$ cat src/rtl/biquad_pkg.sv
// Shared definitions for the biquad band scheduler.
// Contents:
//   state_e          - scheduler FSM state encoding
//   SAMPLE_W_DEFAULT - default signed sample width
//   band_w()         - band-index width for a given band count (minimum 1 bit)
package biquad_pkg;

    typedef enum logic [1:0] {
        StIdle  = 2'd0,
        StIssue = 2'd1,
        StWait  = 2'd2,
        StOut   = 2'd3
    } state_e;

    localparam int unsigned SAMPLE_W_DEFAULT = 24;

    // A single band still needs one index bit so the ports never collapse to zero width.
    function automatic int unsigned band_w(input int unsigned num_bands);
        return (num_bands > 1) ? $clog2(num_bands) : 1;
    endfunction

endpackage

$ cat src/rtl/biquad_scheduler_if.sv
// Engine and per-band result bus of the biquad scheduler.
// Signals:
//   eng_start_out/eng_band_out/eng_sample_out - scheduler -> engine request
//   eng_done_in/eng_result_in                 - engine -> scheduler completion
//   band_valid_out/band_idx_out/band_data_out - scheduler -> sink result stream
//   band_ready_in                             - sink -> scheduler backpressure
// Modports: master (scheduler side), slave (engine + sink side).
interface biquad_scheduler_if #(
    parameter int unsigned NUM_BANDS = 16,
    parameter int unsigned SAMPLE_W  = biquad_pkg::SAMPLE_W_DEFAULT
);
    localparam int unsigned BandW = biquad_pkg::band_w(NUM_BANDS);

    logic                eng_start_out;
    logic [BandW-1:0]    eng_band_out;
    logic [SAMPLE_W-1:0] eng_sample_out;
    logic                eng_done_in;
    logic [SAMPLE_W-1:0] eng_result_in;

    logic                band_valid_out;
    logic                band_ready_in;
    logic [BandW-1:0]    band_idx_out;
    logic [SAMPLE_W-1:0] band_data_out;

    modport master (
        output eng_start_out, eng_band_out, eng_sample_out,
        input  eng_done_in, eng_result_in,
        output band_valid_out, band_idx_out, band_data_out,
        input  band_ready_in
    );

    modport slave (
        input  eng_start_out, eng_band_out, eng_sample_out,
        output eng_done_in, eng_result_in,
        input  band_valid_out, band_idx_out, band_data_out,
        output band_ready_in
    );

endinterface

$ cat src/rtl/biquad_scheduler.sv
// Sequences one shared biquad engine across NUM_BANDS bands for every input sample and
// streams the per-band results out over a valid/ready channel.
// Ports:
//   clk_in, rst_n_in         - clock, asynchronous active-low reset
//   sample_valid_in/sample_in - input sample strobe and data
//   bus (master)             - engine request/completion and band result stream
//   busy_out                 - high whenever a frame is in progress
//   frame_done_out           - one-cycle pulse after the last band handshake
//   overrun_out              - sticky: a sample arrived while busy and was dropped
//   overrun_clr_in           - clears overrun_out (and timeout_out); a set wins over a clear
//   timeout_out              - sticky engine-timeout flag, present only with
//                              BIQUAD_SCHED_TIMEOUT_EN defined
// Optional feature macro: BIQUAD_SCHED_TIMEOUT_EN (engine response timeout in WAIT).
module biquad_scheduler
    import biquad_pkg::*;
#(
    parameter int unsigned NUM_BANDS   = 16,
    parameter int unsigned SAMPLE_W    = SAMPLE_W_DEFAULT,
    parameter int unsigned TIMEOUT_CYC = 64
) (
    input  logic                clk_in,
    input  logic                rst_n_in,
    input  logic                sample_valid_in,
    input  logic [SAMPLE_W-1:0] sample_in,
    biquad_scheduler_if.master  bus,
    output logic                busy_out,
    output logic                frame_done_out,
    output logic                overrun_out,
`ifdef BIQUAD_SCHED_TIMEOUT_EN
    output logic                timeout_out,
`endif
    input  logic                overrun_clr_in
);

    localparam int unsigned BandW = band_w(NUM_BANDS);
    localparam logic [BandW-1:0] LastBand = BandW'(NUM_BANDS - 1);

    state_e              state_q, state_d;
    logic [BandW-1:0]    band_q;
    logic [SAMPLE_W-1:0] sample_q;
    logic [BandW-1:0]    idx_q;
    logic [SAMPLE_W-1:0] data_q;
    logic                frame_done_q;
    logic                overrun_q;

    logic accept;
    logic drop;
    logic eng_done;
    logic handshake;
    logic last_band;
    logic timeout_hit;

    assign accept    = (state_q == StIdle) && sample_valid_in;
    assign drop      = (state_q != StIdle) && sample_valid_in;
    // Completions outside WAIT are ignored.
    assign eng_done  = (state_q == StWait) && bus.eng_done_in;
    assign handshake = (state_q == StOut) && bus.band_ready_in;
    assign last_band = (band_q == LastBand);

`ifdef BIQUAD_SCHED_TIMEOUT_EN
    localparam int unsigned CntW = $clog2(TIMEOUT_CYC + 1);

    logic [CntW-1:0] cnt_q;
    logic            timeout_q;

    // Expiry on the TIMEOUT_CYC-th WAIT cycle; a same-cycle completion wins.
    assign timeout_hit = (state_q == StWait) && !bus.eng_done_in &&
                         (cnt_q == CntW'(TIMEOUT_CYC - 1));

    always_ff @(posedge clk_in or negedge rst_n_in) begin
        if (!rst_n_in) begin
            cnt_q     <= '0;
            timeout_q <= 1'b0;
        end else begin
            cnt_q <= (state_q == StWait) ? cnt_q + 1'b1 : '0;
            if (timeout_hit) begin
                timeout_q <= 1'b1;
            end else if (overrun_clr_in) begin
                timeout_q <= 1'b0;
            end
        end
    end

    assign timeout_out = timeout_q;
`else
    assign timeout_hit = 1'b0;
`endif

    // State register.
    always_ff @(posedge clk_in or negedge rst_n_in) begin
        if (!rst_n_in) begin
            state_q <= StIdle;
        end else begin
            state_q <= state_d;
        end
    end

    // Next-state logic.
    always_comb begin
        state_d = state_q;
        unique case (state_q)
            StIdle:  if (sample_valid_in) state_d = StIssue;
            StIssue: state_d = StWait;
            StWait:  if (bus.eng_done_in || timeout_hit) state_d = StOut;
            StOut:   if (bus.band_ready_in) state_d = last_band ? StIdle : StIssue;
            default: state_d = StIdle;
        endcase
    end

    // Outputs: everything is decoded from registers so reset clears it at once.
    always_comb begin
        bus.eng_start_out  = (state_q == StIssue);
        bus.eng_band_out   = band_q;
        bus.eng_sample_out = sample_q;
        bus.band_valid_out = (state_q == StOut);
        bus.band_idx_out   = idx_q;
        bus.band_data_out  = data_q;
        busy_out           = (state_q != StIdle);
        frame_done_out     = frame_done_q;
        overrun_out        = overrun_q;
    end

    // Datapath registers.
    always_ff @(posedge clk_in or negedge rst_n_in) begin
        if (!rst_n_in) begin
            band_q       <= '0;
            sample_q     <= '0;
            idx_q        <= '0;
            data_q       <= '0;
            frame_done_q <= 1'b0;
            overrun_q    <= 1'b0;
        end else begin
            frame_done_q <= handshake && last_band;

            if (accept) begin
                sample_q <= sample_in;
                band_q   <= '0;
            end else if (handshake && !last_band) begin
                band_q <= band_q + 1'b1;
            end

            if (eng_done) begin
                data_q <= bus.eng_result_in;
                idx_q  <= band_q;
            end else if (timeout_hit) begin
                data_q <= '0;
                idx_q  <= band_q;
            end

            if (drop) begin
                overrun_q <= 1'b1;
            end else if (overrun_clr_in) begin
                overrun_q <= 1'b0;
            end
        end
    end

endmodule

$ cat src/flat_wrapper.sv
// flat-port wrapper written by rule: the top's interface ports become plain ports
module biquad_scheduler_flat import biquad_pkg::*;
#(
    parameter int unsigned NUM_BANDS   = 16,
    parameter int unsigned SAMPLE_W    = SAMPLE_W_DEFAULT,
    parameter int unsigned TIMEOUT_CYC = 64
)
  (clk_in, rst_n_in, sample_valid_in, sample_in, busy_out, frame_done_out, overrun_out, overrun_clr_in, bus_eng_start_out, bus_eng_band_out, bus_eng_sample_out, bus_eng_done_in, bus_eng_result_in, bus_band_valid_out, bus_band_idx_out, bus_band_data_out, bus_band_ready_in);
  biquad_scheduler_if #(.NUM_BANDS(NUM_BANDS), .SAMPLE_W(SAMPLE_W)) bus_i ();
  input  logic clk_in;
  input  logic rst_n_in;
  input  logic sample_valid_in;
  input  logic [SAMPLE_W-1:0] sample_in;
  output logic busy_out;
  output logic frame_done_out;
  output logic overrun_out;
  input  logic overrun_clr_in;
  output wire logic [$bits(bus_i.eng_start_out)-1:0] bus_eng_start_out;
  output wire logic [$bits(bus_i.eng_band_out)-1:0] bus_eng_band_out;
  output wire logic [$bits(bus_i.eng_sample_out)-1:0] bus_eng_sample_out;
  input wire logic [$bits(bus_i.eng_done_in)-1:0] bus_eng_done_in;
  input wire logic [$bits(bus_i.eng_result_in)-1:0] bus_eng_result_in;
  output wire logic [$bits(bus_i.band_valid_out)-1:0] bus_band_valid_out;
  output wire logic [$bits(bus_i.band_idx_out)-1:0] bus_band_idx_out;
  output wire logic [$bits(bus_i.band_data_out)-1:0] bus_band_data_out;
  input wire logic [$bits(bus_i.band_ready_in)-1:0] bus_band_ready_in;
  assign bus_eng_start_out = bus_i.eng_start_out;
  assign bus_eng_band_out = bus_i.eng_band_out;
  assign bus_eng_sample_out = bus_i.eng_sample_out;
  assign bus_i.eng_done_in = bus_eng_done_in;
  assign bus_i.eng_result_in = bus_eng_result_in;
  assign bus_band_valid_out = bus_i.band_valid_out;
  assign bus_band_idx_out = bus_i.band_idx_out;
  assign bus_band_data_out = bus_i.band_data_out;
  assign bus_i.band_ready_in = bus_band_ready_in;
  biquad_scheduler #(.NUM_BANDS(NUM_BANDS), .SAMPLE_W(SAMPLE_W), .TIMEOUT_CYC(TIMEOUT_CYC)) u_core (.clk_in(clk_in), .rst_n_in(rst_n_in), .sample_valid_in(sample_valid_in), .sample_in(sample_in), .bus(bus_i), .busy_out(busy_out), .frame_done_out(frame_done_out), .overrun_out(overrun_out), .overrun_clr_in(overrun_clr_in));
endmodule
$ cat config.mk
export PLATFORM = asap7
export DESIGN_NAME = biquad_scheduler_flat
export DESIGN_NICKNAME = d
export VERILOG_FILES = /design/src/rtl/biquad_pkg.sv /design/src/rtl/biquad_scheduler_if.sv /design/src/rtl/biquad_scheduler.sv /design/src/flat_wrapper.sv
export SDC_FILE = /design/constraint.sdc
export NUM_CORES = 1
export LEC_CHECK = 0
export BUFFER_PORTS_ARGS = -buffer_cell BUFx3_ASAP7_75t_R
export CAP_MARGIN = 40
export CORE_UTILIZATION = 35
export CORNER = WC
export DETAILED_ROUTE_END_ITERATION = 8
export GPL_TIMING_DRIVEN = 0
export SETUP_SLACK_MARGIN = 50.0
export SYNTH_ARGS = -nofsm -noshare
export SYNTH_HDL_FRONTEND = slang
export SYNTH_SLANG_ARGS = --single-unit
export TNS_END_PERCENT = 50
$ cat constraint.sdc
# times in ps, capacitances in fF
create_clock -name clk_in -period 377 [get_ports clk_in]
set_clock_uncertainty 10 [all_clocks]
set_input_delay 75.4 -clock clk_in [delete_from_list [all_inputs] [get_ports clk_in]]
set_output_delay 75.4 -clock clk_in [all_outputs]
set_load 0.5 [all_outputs]
==> impl_results.md <==
* Outcome: complete, but fails checks
* Failing checks: setup timing
* CP Max Fanout at 4
* Routed vias/inst at 5.225
* Total grt overflow at 0
* CP arrival at roughly 300 ps
* First-pass GRT wire length at 1411 µm
* Post-Layout Inst Area at 65.45 µm²
* Min cycle time layout at 383.2 ps
* Final Hold Viols at 0
* Post-synth ARST share at 100.0%
* Setup crit start kind: register
* Distinct cell type count after synthesis at 25
* Dpl hpwl at 610.9 µm
* Fmax at ~2.6 GHz
* Clk Latency, worst-skew pair at roughly 93 ps
* Synth Cell Area at between 30 and 40 µm²
* Pre-CTS setup slack at around 9.8 ps
* Vias in the first global route at 3,100
* CTS Buffer Depth at 2
* Largest net degree at the start of global routing at 61
* Core area at 106.9 µm²
* GP Congestion at 0.5231
* Root Buffer Master: BUFx2
* Critical Path Most Common Cell: BUFx3
* Detailed Routing Iterations Pass 1 at 2
* Register Area at 22.74 µm²
* Pwr Total at 0.0008050 W
* Count of input and output buffers at between 100 and 150
* RSZ-0062 raised after global routing: true
* Static leakage at 861.8 nW
* # fillers at 585
* Worst Setup SP: u_core.state_q[1]
* CTS Buf Count at 9
* Die X at 12.49 µm
* Iteration-0 DRC Markers at 43
* Worst VDD drop at 4.988 mV
* CTS tree: done
* Share of layout cells above drive strength 1 at 49.05%
* Most used flip-flop cell after synthesis: DFFASRHQNx1
* Largest stage delay on the critical path at 112 ps
* Max Slew Vio Count at 0
* Final worst slack at -6.200 ps
* Mapped Cells at 263
* Final period utilization at 101.6%
* Max_cap viols at 0
* Die Ht at 12.49 µm
* Yosys reg bits at 60
* Worst Hold Launch: sample_in[2]
* DRC violations left at 0
* Sequential share of the synthesized area at 59.09%
* Row count at 38
* Cell taking the most area after synthesis: DFFASRHQNx1
* DRT antenna net count at 0
* Ports at between 100 and 150
* Clock transition at path regs at approximately 50 ps
* H-tree depth at 3
* Slew margin rel. at about three quarters
* Synth warnings at 1
* Top post-synthesis cells by count: INVx1 (63), DFFASRHQNx1 (60), AO21x1 (48)
* Worst hold path type: input port to register
* Area after DPL at 53.55 µm²
* Slowest cell on crit path: DFFASRHQNx1
* Starting Density at between 30% and 40%
* Clock sink total at 60
* PwrDens at 12,300 mW/mm²
* Critical-path cell list: BUFx3 -> NAND2x2 -> BUFx3
* Crit end category: output port
* Mean Syn Cell Area at 0.1464 µm²
* Area grow syn2layout at 70.04%
* Final setup viols at 6
* Vias at 3,135
* Yosys top cell area share at 59.09%
* Die area at 155.9 µm²
* NumNets Final at 573
* Tightest Pin Transition at 74.66 ps
* Area of the multi-input gates at 13.18 µm²
* Drt total wl at 927 µm
* CP required at 292 ps
* Area contributors post-synth: DFFASRHQNx1 (59%), AO21x1 (11%), INVx1 (7.2%)
* All-Layer GR Usage at slightly above 7%
* R2R Path Start: u_core.state_q[1]
* Most common cell in the netlist: INVx1
* Critical path class: register to output port
* ANT cells at 0
* Routed len/inst at 1.545 µm
[per-stage QoR]
step | hold slack (ps) | util (%) | TNS, ps | std cells
2_1_floorplan | 37.15 | - | 0 | 322
3_3_place_gp | 92.29 | 50.08 | 0 | 512
3_5_place_dp | 92.50 | 50.08 | 0 | 512
4_1_cts | 9.450 | 58.10 | -40.52 | 580
5_1_grt | 3.427 | 61.21 | -205.8 | 600
6_report | 13.42 | 61.21 | -21.39 | 600
[where the power goes]
| group | internal, W | total [W] | switching [W] | leakage, nW |
|---|---|---|---|---|
| logic | 0.000273 | 0.000430 | 0.000156 | 700 |
| registers | 0.000245 | 0.000280 | 0.0000349 | 140 |
| clock network | 0.0000426 | 0.0000951 | 0.0000525 | 22.0 |
| total | 0.000561 | 0.000805 | 0.000243 | 862 |
[layer usage]
| layer | vias up | share of wire [%] | global-route usage (%) | wire (µm) |
|---|---|---|---|---|
| M1 | 1238 | - | - | - |
| M2 | 1656 | 36 | 14.81 | 335 |
| M3 | 183 | 45 | 13.46 | 414 |
| M4 | 58 | 13 | 4.293 | 123 |
| M5 | 0 | 5.7 | 3.086 | 53 |
| M6 | 0 | 0 | 0 | 0 |
| M7 | - | 0 | 0 | 0 |
[worst max-delay path, delay by kind of cell, from the launching register on]
| family | cells | cell delay, ps |
|---|---|---|
| DFF | 1 | 112 |
| buffers and inverters | 2 | 72 |
| and+or+nand+nor | 1 | 23 |
[cell type report]
class / instances / area share, %
clock inverters: 3 / 0.3342
plain buffers: 12 / 4.455
multi-input cells: 127 / 20.14
repair buffers: 186 / 26.80
clock buffers: 13 / 1.849
tie cells: 60 / 4.010
inverters: 63 / 4.277
well taps: 76 / 3.386
flip-flops and latches: 60 / 34.75
[placed cells by master, fill, tap and decap left out, types with 2 or more instances in the layout]
cell type / Yosys / routed
OA21x2: 6 / 6
OR3x1: 2 / 2
OR2x2: 3 / 2
BUFx6f: 2 / 10
BUFx12f: 1 / 16
NAND2x2: 1 / 2
TIEHIx1: 1 / 60
AND2x4: 0 / 22
INVx3: 0 / 4
BUFx2: 2 / 62
INVx1: 63 / 61
AND2x2: 26 / 4
NOR2x1: 25 / 25
BUFx10: 0 / 2
AO21x1: 48 / 48
BUFx16f: 0 / 2
DFFASRHQNx1: 60 / 60
BUFx3: 7 / 118
NAND2x1: 5 / 4
[flip-flops by register name (all words and copies together), names as in the netlist]
register and cells:
u_core.overrun_out 1, u_core.state_q 2, u_core.bus.eng_sample_out 24, u_core.bus.band_idx_out 4
u_core.bus.eng_band_out 4, u_core.frame_done_out 1, u_core.bus.band_data_out 24
[kinds of logic (layout without fill, tap and decap cells)]
logic type,count (synthesis),in the layout,synth area share (%)
other,1,60,0.1136
buffers and inverters,75,277,10.57
AND/OR/NAND/NOR,67,67,15.61
XOR/XNOR,1,1,0.4167
flip-flops,60,60,59.09
AO/OA/AOI/OAI,59,59,14.20
[repair_timing]
action                     CTS  global route
hold endpoints to repair    26            30
gates resized for setup     53            27
hold buffers                27             3
cloned                       7             1
setup endpoints to repair   97           119
setup buffers               18            14
pin swaps                   20            19
[worst paths after layout]
check | end | slack, ps | depth (start not counted)
max in group asynchronous | u_core.bus.eng_sample_out[8] | 247 | 5
max | busy_out | -6 | 3
max reg2reg | u_core.bus.band_idx_out[1] | -5 | 8
min | u_core.bus.eng_sample_out[2] | 13 | 3
min reg2reg | u_core.bus.eng_sample_out[14] | 91 | 2
min in group asynchronous | u_core.bus.band_data_out[21] | 28 | 4
Note: power is estimated with default switching activity, not from simulation.
